[src/rtl/snake_button_ctrl.sv]
// Divides CLOCK into SLOW_CLOCK and turns debounced button presses into one-slow-period request levels.
// Define SNAKE_TURN_QUEUE_EN to hold turns in a 2-entry FIFO instead of a single latest-wins register.
module snake_button_ctrl #(
    parameter int unsigned DEBOUNCE_CYCLES = 500000,
    parameter int unsigned HALF_PERIOD     = 2500000
) (
    input  logic CLOCK,
    input  logic RESET,
    input  logic btn_left,
    input  logic btn_right,
    input  logic btn_centre,
    output logic SLOW_CLOCK,
    output logic left_pulse,
    output logic right_pulse,
    output logic start
);

    localparam int unsigned DB_W  = $clog2(DEBOUNCE_CYCLES + 1);
    localparam int unsigned DIV_W = (HALF_PERIOD > 1) ? $clog2(HALF_PERIOD) : 1;
    localparam int unsigned BTN_L = 0;
    localparam int unsigned BTN_R = 1;
    localparam int unsigned BTN_C = 2;

    typedef enum logic [1:0] {
        TURN_NONE  = 2'd0,
        TURN_LEFT  = 2'd1,
        TURN_RIGHT = 2'd2
    } turn_t;

    logic [2:0]           btn_raw_c;
    logic [2:0]           sync_q1;
    logic [2:0]           sync_q2;
    logic [2:0]           level;
    logic [2:0][DB_W-1:0] db_cnt;
    logic [2:0]           press_c;
    turn_t                turn_req_c;
    turn_t                turn_head_c;
    logic [DIV_W-1:0]     div_cnt;
    logic                 div_tc_c;
    logic                 fall_c;
    logic                 start_pend;
    logic                 start_pend_next;

    assign btn_raw_c = {btn_centre, btn_right, btn_left};

    // Two-flop synchroniser followed by a per-button stability counter
    always_ff @(posedge CLOCK or posedge RESET) begin
        if (RESET) begin
            sync_q1 <= '0;
            sync_q2 <= '0;
            level   <= '0;
            db_cnt  <= '0;
        end else begin
            sync_q1 <= btn_raw_c;
            sync_q2 <= sync_q1;
            for (int i = 0; i < 3; i++) begin
                if (sync_q2[i] == level[i]) begin
                    db_cnt[i] <= '0;
                end else if (db_cnt[i] == DB_W'(DEBOUNCE_CYCLES)) begin
                    level[i]  <= sync_q2[i];
                    db_cnt[i] <= '0;
                end else begin
                    db_cnt[i] <= db_cnt[i] + DB_W'(1);
                end
            end
        end
    end

    // A press is the cycle in which an accepted level flips 0->1
    always_comb begin
        press_c = '0;
        for (int i = 0; i < 3; i++) begin
            press_c[i] = sync_q2[i] && !level[i] && (db_cnt[i] == DB_W'(DEBOUNCE_CYCLES));
        end
        turn_req_c = TURN_NONE;
        if (press_c[BTN_L] && !press_c[BTN_R]) begin
            turn_req_c = TURN_LEFT;
        end else if (press_c[BTN_R] && !press_c[BTN_L]) begin
            turn_req_c = TURN_RIGHT;
        end
    end

    assign div_tc_c = (div_cnt == DIV_W'(HALF_PERIOD - 1));
    assign fall_c   = div_tc_c && SLOW_CLOCK;

    always_ff @(posedge CLOCK or posedge RESET) begin
        if (RESET) begin
            div_cnt    <= '0;
            SLOW_CLOCK <= 1'b0;
        end else if (div_tc_c) begin
            div_cnt    <= '0;
            SLOW_CLOCK <= ~SLOW_CLOCK;
        end else begin
            div_cnt    <= div_cnt + DIV_W'(1);
        end
    end

    // Pending start: cleared on transfer, then a same-cycle press re-arms it
    always_comb begin
        start_pend_next = start_pend;
        if (fall_c) begin
            start_pend_next = 1'b0;
        end
        if (press_c[BTN_C]) begin
            start_pend_next = 1'b1;
        end
    end

`ifdef SNAKE_TURN_QUEUE_EN
    turn_t       head_q;
    turn_t       tail_q;
    turn_t       head_next;
    turn_t       tail_next;
    logic [1:0]  fill_q;
    logic [1:0]  fill_next;

    always_ff @(posedge CLOCK or posedge RESET) begin
        if (RESET) begin
            head_q     <= TURN_NONE;
            tail_q     <= TURN_NONE;
            fill_q     <= 2'd0;
            start_pend <= 1'b0;
        end else begin
            head_q     <= head_next;
            tail_q     <= tail_next;
            fill_q     <= fill_next;
            start_pend <= start_pend_next;
        end
    end

    // Pop (or flush on start) first, then push; a full FIFO overwrites its newest entry
    always_comb begin
        head_next = head_q;
        tail_next = tail_q;
        fill_next = fill_q;
        if (fall_c) begin
            if (start_pend) begin
                fill_next = 2'd0;
            end else if (fill_q != 2'd0) begin
                head_next = tail_q;
                fill_next = fill_q - 2'd1;
            end
        end
        if (turn_req_c != TURN_NONE) begin
            case (fill_next)
                2'd0: begin
                    head_next = turn_req_c;
                    fill_next = 2'd1;
                end
                2'd1: begin
                    tail_next = turn_req_c;
                    fill_next = 2'd2;
                end
                default: tail_next = turn_req_c;
            endcase
        end
    end

    assign turn_head_c = (fill_q != 2'd0) ? head_q : TURN_NONE;
`else
    turn_t turn_pend;
    turn_t turn_pend_next;

    always_ff @(posedge CLOCK or posedge RESET) begin
        if (RESET) begin
            turn_pend  <= TURN_NONE;
            start_pend <= 1'b0;
        end else begin
            turn_pend  <= turn_pend_next;
            start_pend <= start_pend_next;
        end
    end

    // Latest press wins; simultaneous left+right leaves the pending turn alone
    always_comb begin
        turn_pend_next = turn_pend;
        if (fall_c) begin
            turn_pend_next = TURN_NONE;
        end
        if (turn_req_c != TURN_NONE) begin
            turn_pend_next = turn_req_c;
        end
    end

    assign turn_head_c = turn_pend;
`endif

    // Outputs only move on fall cycles; a pending start suppresses any turn
    always_ff @(posedge CLOCK or posedge RESET) begin
        if (RESET) begin
            left_pulse  <= 1'b0;
            right_pulse <= 1'b0;
            start       <= 1'b1;
        end else if (fall_c) begin
            left_pulse  <= !start_pend && (turn_head_c == TURN_LEFT);
            right_pulse <= !start_pend && (turn_head_c == TURN_RIGHT);
            start       <= start_pend;
        end
    end

endmodule

[config.mk]
export PLATFORM = asap7
export DESIGN_NAME = snake_button_ctrl
export DESIGN_NICKNAME = d
export VERILOG_FILES = /design/src/rtl/snake_button_ctrl.sv
export SDC_FILE = /design/constraint.sdc
export NUM_CORES = 1
export LEC_CHECK = 0
export ABC_CLOCK_PERIOD_IN_PS = 485
export BUFFER_PORTS_ARGS = -buffer_cell BUFx2_ASAP7_75t_R
export CAP_MARGIN = 5
export CORE_MARGIN = 2
export CORE_UTILIZATION = 40
export CORNER = TC
export CTS_CLUSTER_DIAMETER = 10
export DETAILED_ROUTE_END_ITERATION = 6
export GPL_TIMING_DRIVEN = 0
export HOLD_SLACK_MARGIN = 6.0
export PLACE_DENSITY = 0.57
export SYNTH_ARGS = -nofsm -noshare
export SYNTH_HDL_FRONTEND = slang
export SYNTH_SLANG_ARGS = --single-unit
[constraint.sdc]
# times in ps, capacitances in fF
create_clock -name CLOCK -period 485 [get_ports CLOCK]
set_input_delay 24.25 -clock CLOCK [delete_from_list [all_inputs] [get_ports CLOCK]]
set_output_delay 24.25 -clock CLOCK [all_outputs]
set_load 1 [all_outputs]
Word-level counts from Yosys, hierarchy flattened
Cells that the tools add are included.
{ "classes": {"n_addsub": 4, "n_reduce_logical": 23, "n_eq_ne": 9, "mux": 13, "n_bitwise": 4} }
{ "ops": {"columns": ["operator", "n"], "rows": [
  ["two-way mux 19 bit", 6],
  ["adder 19 x 1 -> 19 bit, second input constant", 3],
  ["equality test 19 bit, second input constant", 3],
  ["adder 22 x 1 -> 22 bit, second input constant", 1],
  ["equality test 22 bit, second input constant", 1],
  ["two-way mux 22 bit", 1],
  ["logical AND 1 bit", 11],
  ["two-way mux 2 bit", 4],
  ["zero test 1 bit", 6],
  ["AND reduction 2 bit", 3],
  ["nonzero test 2 bit", 3],
  ["NOT 1 bit", 4],
  ["equality test 1 bit", 3],
  ["equality test 2 x 1 -> 1 bit, second input constant", 1],
  ["equality test 2 bit, second input constant", 1],
  ["two-way mux 1 bit", 2]
]} }
{ "totals": {"output_inout_bits": 4, "ff_bits": 95, "inputBits": 5} }

Logic depth before layout (Yosys ltp)
Gate-level depths: netlist (run 1).
{ "logic_depth": {"depth_word": 9, "ltp_mapped": 6} }

Worst setup path after synthesis (run 1)
No wires, ideal clock.
{ "synth_timing": {"path_type": "register to register", "startpoint": "register db_cnt[19] (netlist name)", "endpoint": "register db_cnt[35] (netlist name)", "stages_incl_launch_ff": 6, "setup_slack_ps": 152.3, "synth_period_minus_slack_ps": 332.7, "arrival_ps": 313.8, "required_time_ps": 466.2, "cell_sequence": "DFFASRHQNx1 > OR5x1 > OR5x1 > OR4x2 > XOR2x2 > AND2x2"} }
{ "synth_via": {"elab_chain_cells": 3, "word_cells_on_any_way": 4, "classes_between": "1 x add/sub; 1 x eq/ne; 2 x mux"} }
{ "synth_rtl": {"columns": ["item", "line_no", "text"], "rows": [
  ["from (decl)", "34", "logic [2:0][DB_W-1:0] db_cnt;"],
  ["from (signal, indexed assignment)", "63", "db_cnt[i] <= db_cnt[i] + DB_W'(1);"],
  ["adder 19 x 1 -> 19 bit or equality test 19 bit (tied branches)", "63, 59", null],
  ["two-way mux 19 bit (*)", "59", "end else if (db_cnt[i] == DB_W'(DEBOUNCE_CYCLES)) begin"],
  ["two-way mux 19 bit (*)", "57", "if (sync_q2[i] == level[i]) begin"]
]} }
Mark *: on every way between the ends. The rest lies on a longest branch, timed or not.
A chain may end at the register's enable or synchronous reset.

Worst setup path after layout (run 1)
Ends and elaborated chain as after synthesis.

==> impl_results.md, run 1 <==
- WS Path Type: register to register
- Power consumption: roughly 300 uW
- Critical Path Start Type: register
- Xor and xnor area share after synthesis: approximately 7.6%
- Tightest Hold Check Type: input pin to register
- CTS sink count: 95
- Element type at the critical path end: register
- Drt drc: 0
- Gpl congestion: slightly above 0.5
- Ranking of synthesized cells by area: DFFASRHQNx1 55%, XOR2x2 6.6%, AND3x1 6.0%
- Post-Syn Instances: 403
- Die W: 16.83 um
- Syn Std Cell Area: 65.84 um2
- Worst setup margin: 127.2 ps
- Fillers: between 800 and 900
- Tcrit/Tclk final: 73.78%
- Post-DRT Antenna Nets: 0
- Largest family of logic cells by synthesized area: simple AND/OR/NAND/NOR gates
- Yosys reg bits: 95
- Fin crit period: approximately 360 ps
- Compound-cell area share of the yosys netlist: 5.890%
- CTS tree: done
- Max Transition Viols Final: 0
- Cell mode on critical path: OR5x1
- FMAX: 2795 MHz
- Worst VDD drop: 1.692 mV
- CP max-delay cell: DFFASRHQNx1
- Die Y: 16.83 um
- Status: finished clean
- Yosys warnings: 1
- HPWL Detailed: between 700 and 800 um
- Reg clk slew, reported paths: 27 ps
- Number of diodes: 0
- Synthesized area per cell: about 0.16 um2
- Max_cap viols: 0
- WP data required: 535 ps
- # H-tree levels: 3
- Most instantiated cells after synthesis: 95 x DFFASRHQNx1, 45 x AND3x1, 32 x NAND2x1, 30 x OR3x1
- Vias in the first global route: around 3.7k
- TritonRoute pass-1 iters: 4
- Die area: 283.2 um2
- Slew at the pin closest to its max-slew limit: 89.31 ps
- P_leak: roughly 0.052 uW
- Inserted Clock Buffers: 9
- Adder-Cell Fraction of Synth Area: less than 1%
- CP arrival: 407 ps
- Nets: 539
- Latest clock arrival within the worst-skew pair: 66 ps
- FF+latch area: 36.01 um2
- Final setup viols: 0
- Footprint of the multi-input gates: 28.10 um2
- Initial core utilization: 41.60%
- Core area: about 160 um2
- Standard-cell rows: 46
- Hold Vio Cnt, Final: 0
- RSZ-0062 raised after global routing: no
- GRT overflow: 0
- Vias: 3993
- Critical-path maximum fanout: 6
- Area grow syn2layout: 16.79%
- PortBufs: 8
- Count leader, synth: DFFASRHQNx1
- Cell variety after synth: 26
- Worst path max stage delay: 84 ps
- Via-per-instance ratio: 6.338
- Layout cell share with drive strength beyond 1: 24.91%
- Clock Tree Root: BUFx4
- Dpl ws: 133.5 ps
- WL final: 1015 um
- Drt wl/cell: between 1.5 and 2 um
- Synth top area share: 54.69%
- Pwr/cell area: between 3000 and 4000 nW/um2
- First-pass GRT wire length: 1729 um
- WP buf/inv: 0
- Cell taking the most area after synthesis: DFFASRHQNx1
- Post-synthesis sequential area ratio: 54.69%
- Simple-Gate Fraction of Synth Area: 29.03%
- Max Root-Sink Buffers: 2
- Max Clock Skew: 4.524 ps
- Total Routing Usage GR: approximately 4.5%
- Cell Chain, Critical Path: OR5x1, OR5x1, OR4x2, XOR2x2, AND2x2
- Cell family with most CP delay: simple AND/OR/NAND/NOR gates
- Post-synth top flop: DFFASRHQNx1
- Drt initial violations: ~130
- Post-synthesis async set-or-reset flop share: 100.0%
- Largest net degree at the start of global routing: 42
- Ports: 9
- Headroom to the max-slew limit: 72.09%
## stage by stage
step                hold slack, ps  instances  TNS, ps  cell area [um2]  util (%)
floorplan                    13.87        497        0            69.95         -
global placement             29.71        597   -20.97            73.22     46.26
detailed placement           29.91        599        0            74.01     46.76
CTS                          20.23        630        0            76.89     48.58
global route                 19.27        630        0            76.89     48.58
finish                       23.30        630        0            76.89     48.58
## cell type report
class,count,area share (%)
plain buffers,7,0.6636
multi-input cells,273,36.54
inverters,27,1.574
tie cells,95,5.404
flip-flops and latches,95,46.83
clock buffers,13,2.048
repair buffers,26,3.261
clock inverters,2,0.1896
well taps,92,3.489
## path summary, 6_finish.rpt
path | start | end | slack (ps) | depth (start not counted)
max in group asynchronous | RESET | db_cnt[8]$_DFF_PP0_ | 375 | 6
setup / recovery | db_cnt[19]$_DFF_PP0_ | db_cnt[35]$_DFF_PP0_ | 127 | 5
min in group asynchronous | RESET | div_cnt[1]$_DFF_PP0_ | 24 | 5
hold / removal | btn_right | sync_q1[1]$_DFF_PP0_ | 23 | 5
setup reg to reg | db_cnt[19]$_DFF_PP0_ | db_cnt[35]$_DFF_PP0_ | 127 | 5
hold reg to reg | sync_q1[2]$_DFF_PP0_ | sync_q2[2]$_DFF_PP0_ | 43 | 1
## sequential cells by signal, summed over array words and instances, names as in the netlist
name,flops
turn_head_c,2
start_pend,1
div_cnt,22
db_cnt,57
sync_q1,3
start,1
level,3
SLOW_CLOCK,1
right_pulse,1
sync_q2,3
left_pulse,1
## placed cells by master, fill, tap and decap left out
cell	count
OA21x2	6
NAND3x1	2
AO21x1	4
TIEHIx1	95
NAND2x1	32
INVx1	26
AOI21x1	1
OAI21x1	22
BUFx8	1
OR4x1	15
BUFx10	2
OR4x2	1
BUFx4	9
AND2x2	27
XNOR2x2	4
DFFASRHQNx1	95
OR5x1	9
AND4x1	10
OA211x2	2
MAJx2	1
AND3x2	1
BUFx16f	1
OR2x2	16
AND3x1	45
OR3x1	30
XOR2x2	27
NOR3x1	3
BUFx24	1
AND5x1	2
INVx3	3
NOR2x1	13
BUFx2	32
## logic make-up after synthesis
| group | count (synthesis) |
|---|---|
| adder cells (fa/ha/maj) | 1 |
| AND/OR/NAND/NOR | 206 |
| flip-flops | 95 |
| AO/OA/AOI/OAI | 35 |
| buffers and inverters | 34 |
| other | 1 |
| XOR/XNOR | 31 |
## metal layers
layer	up-vias	routed length, um	GRT usage, %
M6	0	0	0
M7	-	0	0
M1	1547	-	-
M3	115	502	8.800
M4	17	52	1.727
M2	2314	446	10.65
M5	0	13	1.012
## worst min-delay path: cells and delay by family
family	cells	cell delay (ps)
buffers and inverters	5	83
## where the power goes
group / total, uW / switching, uW / leakage (uW) / internal, uW
registers: 139 / 3.49 / 0.0139 / 136
clock network: 137 / 75.4 / 0.00215 / 61.3
logic: 23.7 / 14.8 / 0.0362 / 8.86
## timing repair
| item | CTS | global route |
|---|---|---|
| hold buffers | 16 | 0 |
| gates resized for setup | 0 | 0 |
| endpoints found under the hold margin | 28 | 0 |
| setup buffers | 0 | 0 |
(Power assumes the default switching activity.)
==> run 2, diff against run 1 <==
--- a/config.mk
+++ b/config.mk
@@ -5,7 +5,8 @@
 export SDC_FILE = /design/constraint.sdc
 export NUM_CORES = 1
 export LEC_CHECK = 0
-export ABC_CLOCK_PERIOD_IN_PS = 485
+export ABC_AREA = 1
+export ABC_CLOCK_PERIOD_IN_PS = 345
 export BUFFER_PORTS_ARGS = -buffer_cell BUFx2_ASAP7_75t_R
 export CAP_MARGIN = 5
 export CORE_MARGIN = 2
==> constraint.sdc (replaced) <==
# times in ps, capacitances in fF
create_clock -name CLOCK -period 345 [get_ports CLOCK]
set_input_delay 17.25 -clock CLOCK [delete_from_list [all_inputs] [get_ports CLOCK]]
set_output_delay 17.25 -clock CLOCK [all_outputs]
set_load 1 [all_outputs]
==> impl_results.md, run 2 <==
- Status: finished clean
- Syn Std Cell Area: 79.71 um2
- Headroom to the max-slew limit: 60.03%
- Critical Path Start Type: register
- WS Path Type: register to register
- Drt initial violations: 35
- Layout Cells excl Fill: between 700 and 800
- Inserted Clock Buffers: 9
- Pwr/cell area: 4503 nW/um2
- Tightest Hold Check Type: input pin to async pin
- Ports: 9
- CTS sink count: 95
- Number of diodes: 0
- Die area: 328.2 um2
- Worst VDD drop: 2.154 mV
- Biggest register: db_cnt
- M4 routed WL: ~48 um
- Via-per-instance ratio: 6.140
- Gpl congestion: 0.5222
- Synthesized area per cell: about 0.14 um2
- Fillers: 984
- M3 WL: 627 um
- Synth top area share: 45.18%
- Slew at the pin closest to its max-slew limit: 127.9 ps
- Sum Neg Setup Slack: 0 ps
- Final setup viols: 0
- Number of flip-flops in the largest register: between 50 and 60
- Post-DRT Antenna Nets: 0
- Layout cell share with drive strength beyond 1: approximately 20%
- Largest regs: db_cnt: 57 flops, div_cnt: 22 flops
- Tcrit/Tclk final: 80.73%
- GRT overflow: 0
- Largest net degree at the start of global routing: 39
- # H-tree levels: 3
- HPWL Detailed: between 900 and 1000 um
- Cell taking the most area after synthesis: DFFASRHQNx1
- Clock Tree Root: BUFx4
- Power consumption: 408.0 uW
- Standard-cell rows: 51
- Fin crit period: approximately 280 ps
- Post-CTS Setup Repair Bufs: 0
- Inst Count DP: 758
- Die Y: 18.12 um
- Core area: around 190 um2
- Max_cap viols: 0
- Drt wl/cell: 1.546 um
- Max Transition Viols Final: 0
- Count leader, synth: DFFASRHQNx1
- First-pass GRT wire length: 2089 um
- Post-synth top flop: DFFASRHQNx1
- Reg clk slew, reported paths: 27 ps
- Post-synthesis async set-or-reset flop share: 100.0%
- Area grow syn2layout: 13.66%
- RSZ-0062 raised after global routing: no
- Final core occ: 46.86%
- Most frequent cells in the layout: 95 x DFFASRHQNx1, 95 x TIEHIx1, 81 x INVx1
- Most instantiated cells after synthesis: 95 x DFFASRHQNx1, 82 x INVx1, 66 x NAND2x1, 64 x NOR2x1, 46 x AND3x1
- TritonRoute pass-1 iters: 3
- CTS resizes: 0
- Nets: 686
- Latest clock arrival within the worst-skew pair: 66 ps
- Cell variety after synth: 29
- Yosys reg bits: between 90 and 100
- Total Routing Usage GR: ~4.7%
- Vias: 4838
- Max Clock Skew: 4.441 ps
- Max Root-Sink Buffers: 2
- FMAX: 3590 MHz
- Initial core utilization: 41.23%
- Vias in the first global route: 4621
- WP data required: 393 ps
- Post-synthesis sequential area ratio: 45.18%
- Critical-path maximum fanout: 7
- Yosys warnings: 1
- CP arrival: 327 ps
- M2 WL: slightly above 500 um
- WL final: 1218 um
- Ranking of synthesized cells by area: DFFASRHQNx1 45%, NAND2x1 7.2%, NOR2x1 7.0%
- Drt drc: 0
- CTS tree: done
- Die W: 18.12 um
- Element type at the critical path end: register
- Hold Vio Cnt, Final: 0
- P_leak: a little under 0.06 uW
- Post-Syn Instances: 552
- PortBufs: 8
==> run 2: layout make-up <==
cell class	count	area, um2	area share [%]
clock buffer	13	1.312	1.448
sequential	95	36.01	39.75
timing repair buffer	24	2.245	2.478
multi-input combinational	367	39.60	43.71
buffer	2	0.1604	0.1770
clock inverter	3	0.2187	0.2414
tie	95	4.155	4.586
tap	102	2.974	3.283
inverter	87	3.922	4.329
==> run 2: cell families (layout without fill, tap and decap cells) <==
kind of cell	count (synthesis)	count (layout)	share of synthesized area, %
other	1	95	0.05487
xor gates and xnor gates	25	25	5.048
DFF	95	95	45.18
buffers and inverters	89	129	5.085
AOI/OAI and AO/OA	56	56	7.701
and+or+nand+nor	286	286	36.93
==> run 2: worst max-delay path, stage by stage (launching register included) <==
cell and delay, ps:
DFFASRHQNx1 75, NOR2x2 26, NAND2x2 27, NOR2x2 22
NAND2x2 22, NOR2x2 29, NAND2x2 25, NAND2x1 17
NAND2x2 12
==> run 2: routing by layer <==
layer,part of all wire (%),vias to the layer above,track usage [%]
M1,-,1905,-
M2,43,2805,11.01
M3,51,110,9.648
M4,3.9,18,0.9617
M5,1.9,0,1.435
M6,0,0,0
M7,0,-,0
==> run 2: repair_timing <==
action / 4_1_cts / 5_1_grt
hold buffers: 14 / 0
endpoints found under the hold margin: 40 / 0
endpoints found under the setup margin: 0 / 0
==> run 2: per-stage QoR <==
stage	instance area [um2]	hold slack (ps)	worst slack (ps)
after floorplan	83.84	6.874	89.19
after detailed placement	88.05	22.79	66.43
final	90.60	6.689	66.48
after global placement	87.39	22.79	66.93
after CTS	90.60	6.326	64.98
after global routing	90.60	6.208	54.00
==> run 2: where the power goes <==
part	switching, uW	total (uW)	internal (uW)
combinational	26.4	38.0	11.6
sequential	2.64	193	190
clock	108	177	68.9
total	137	408	271
==> run 2: final timing paths <==
check | from | slack (ps) | end | cells past startpoint
setup reg to reg | div_cnt[0]$_DFF_PP0_ | 66 | start$_DFFE_PP1P_ | 8
hold reg to reg | sync_q1[0]$_DFF_PP0_ | 45 | sync_q2[0]$_DFF_PP0_ | 1
max in group asynchronous | RESET | 212 | start$_DFFE_PP1P_ | 6
min in group CLOCK | btn_centre | 17 | sync_q1[2]$_DFF_PP0_ | 5
setup / recovery | div_cnt[0]$_DFF_PP0_ | 66 | start$_DFFE_PP1P_ | 8
hold / removal | RESET | 7 | db_cnt[41]$_DFF_PP0_ | 4
==> run 3, diff against run 2 <==
--- a/config.mk
+++ b/config.mk
@@ -6,7 +6,7 @@
 export NUM_CORES = 1
 export LEC_CHECK = 0
 export ABC_AREA = 1
-export ABC_CLOCK_PERIOD_IN_PS = 345
+export ABC_CLOCK_PERIOD_IN_PS = 230
 export BUFFER_PORTS_ARGS = -buffer_cell BUFx2_ASAP7_75t_R
 export CAP_MARGIN = 5
 export CORE_MARGIN = 2
@@ -16,7 +16,7 @@
 export DETAILED_ROUTE_END_ITERATION = 6
 export GPL_TIMING_DRIVEN = 0
 export HOLD_SLACK_MARGIN = 6.0
-export PLACE_DENSITY = 0.57
+export PLACE_DENSITY = 0.59
 export SYNTH_ARGS = -nofsm -noshare
 export SYNTH_HDL_FRONTEND = slang
 export SYNTH_SLANG_ARGS = --single-unit
==> constraint.sdc (replaced) <==
# times in ps, capacitances in fF
create_clock -name CLOCK -period 230 [get_ports CLOCK]
set_input_delay 11.5 -clock CLOCK [delete_from_list [all_inputs] [get_ports CLOCK]]
set_output_delay 11.5 -clock CLOCK [all_outputs]
set_load 1 [all_outputs]
==> impl_results.md, run 3 (synthesis results as in run 2) <==
- R2r endpoint: db_cnt[15]$_DFF_PP0_
- Max Transition Viols Final: 0
- Inserted Clock Buffers: 9
- Headroom to the max-slew limit: 63.12%
- Drt drc: 0
- Vias in the first global route: 5046
- Most frequent cells in the layout: 95 x DFFASRHQNx1, 95 x TIEHIx1, 92 x BUFx3
- Reg clk slew, reported paths: ~29 ps
- Reg2reg setup slack: -15 ps
- FF-to-FF Start: db_cnt[3]$_DFF_PP0_
- FMAX: 4082 MHz
- Status: finished, violations left
- Cell Chain, Critical Path: INVx1, AND3x4, NAND2x2, NOR3x2, INVx2, OA21x2, NOR2x1
- RSZ-0062 raised after global routing: yes
- Slew at the pin closest to its max-slew limit: 118.0 ps
- Element type at the critical path end: register
- Max Root-Sink Buffers: 2
- Critical-path maximum fanout: 5
- Latest clock arrival within the worst-skew pair: 67 ps
- GRT overflow: 0
- Die Y: 18.12 um
- Initial core utilization: 41.23%
- Worst path max stage delay: 75 ps
- TritonRoute pass-1 iters: 2
- Via-per-instance ratio: 5.824
- Layout Cells excl Fill: 892
- Fin crit period: roughly 240 ps
- Failing checks: setup timing
- Top layer used by detailed routing: M5
- CP max-delay cell: DFFASRHQNx1
- Largest net degree at the start of global routing: 44
- M2 WL: 529 um
- Final setup viols: 49
- Clock Tree Root: BUFx4
- Setup crit start: db_cnt[3]$_DFF_PP0_
- Ports: 9
- CTS sink count: 95
- Total Routing Usage GR: 5.166%
- Pwr/cell area: 6497 nW/um2
- Hold Vio Cnt, Final: 0
- Die area: 328.2 um2
- WS Path Type: register to register
- Inst Count DP: ~760
- Drt wl/cell: about 1.5 um
- CP arrival: around 300 ps
- Number of flip-flops in the largest register: 57
- Tcrit/Tclk final: 106.5%
- Largest regs: db_cnt: 57 flops, div_cnt: 22 flops
- First-pass GRT wire length: 2267 um
- Die W: 18.12 um
- Cell depth of the worst flop-to-flop path: 7
- Standard-cell rows: just over 50
- Core area: 193.3 um2
- Critical Path End: db_cnt[15]$_DFF_PP0_
- Gpl congestion: 0.5588
- Tightest Hold Check Type: input pin to async pin
- Sum Neg Setup Slack: -365.2 ps
- Worst Hold Slack: between 15 and 20 ps
- Vias: 5195
- Max Clock Skew: 4.764 ps
- WL final: about 1300 um
- Layout cell share with drive strength beyond 1: 36.96%
- WP data required: 280 ps
- M4 routed WL: 53 um
- Max_cap viols: 0
- PortBufs: 8
- M3 WL: about 720 um
- CTS tree: done
- Dpl ws: -45.43 ps
- Area grow syn2layout: 30.42%
- Nets: 790
- Number of diodes: 0
- Worst VDD drop: 2.907 mV
- # H-tree levels: 3
- P_leak: 0.08527 uW
- Biggest register: db_cnt
- Critical Path Start Type: register
- Worst setup margin: -14.95 ps
- Post-DRT Antenna Nets: 0
- Power consumption: approximately 680 uW
- HPWL Detailed: 885.9 um
- Drt initial violations: 132
## run 3: through the flow
step                area (um2)  utilization, %
detailed placement       89.03           46.05
global placement         88.25           45.65
global route             104.0           53.77
finish                   104.0           53.77
CTS                      101.9           52.68
floorplan                84.70               -
## run 3: worst max-delay path, delay by kind of cell, from the launching register on
kind	cells	cell delay, ps
DFF	1	75
AOI/OAI and AO/OA	1	26
and+or+nand+nor	4	87
buffers and inverters	2	38
## run 3: what timing repair did
action,in CTS,in global routing
hold endpoints to repair,29,2
setup endpoints to repair,66,68
pin swaps,64,43
resized for setup,34,13
setup buffers,84,15
hold buffers,17,2
## run 3: worst min-delay path by stage
stage | start | to | cells after the start
after floorplan | btn_left | sync_q1[0]$_DFF_PP0_ | 0
after global placement | btn_right | sync_q1[1]$_DFF_PP0_ | 1
after detailed placement | btn_right | sync_q1[1]$_DFF_PP0_ | 1
after CTS | btn_right | sync_q1[1]$_DFF_PP0_ | 5
after global routing | RESET | sync_q2[2]$_DFF_PP0_ | 6
final | RESET | sync_q2[0]$_DFF_PP0_ | 6
## run 3: area by class of cell
| cell class | count | area, um2 |
|---|---|---|
| buffer | 2 | 0.1604 |
| clock buffer | 15 | 1.925 |
| clock inverter | 1 | 0.07290 |
| fill | 971 | 89.38 |
| inverter | 87 | 4.257 |
| multi-input combinational | 367 | 42.54 |
| sequential | 95 | 36.01 |
| tap | 102 | 2.974 |
| tie | 95 | 4.155 |
| timing repair buffer | 128 | 11.85 |
## run 3: power by group
group / internal, uW / leakage, uW / switching (uW) / total [uW]
logic: 23.7 / 0.0688 / 42.7 / 66.5
registers: 285 / 0.0139 / 3.60 / 289
clock network: 156 / 0.00255 / 164 / 320
## run 3: per-layer routing
layer | global-route usage (%) | vias to the layer above
M7 | 0 | -
M5 | 1.224 | 0
M6 | 0 | 0
M1 | - | 2106
M2 | 11.35 | 2943
M4 | 1.406 | 19
M3 | 11.04 | 127
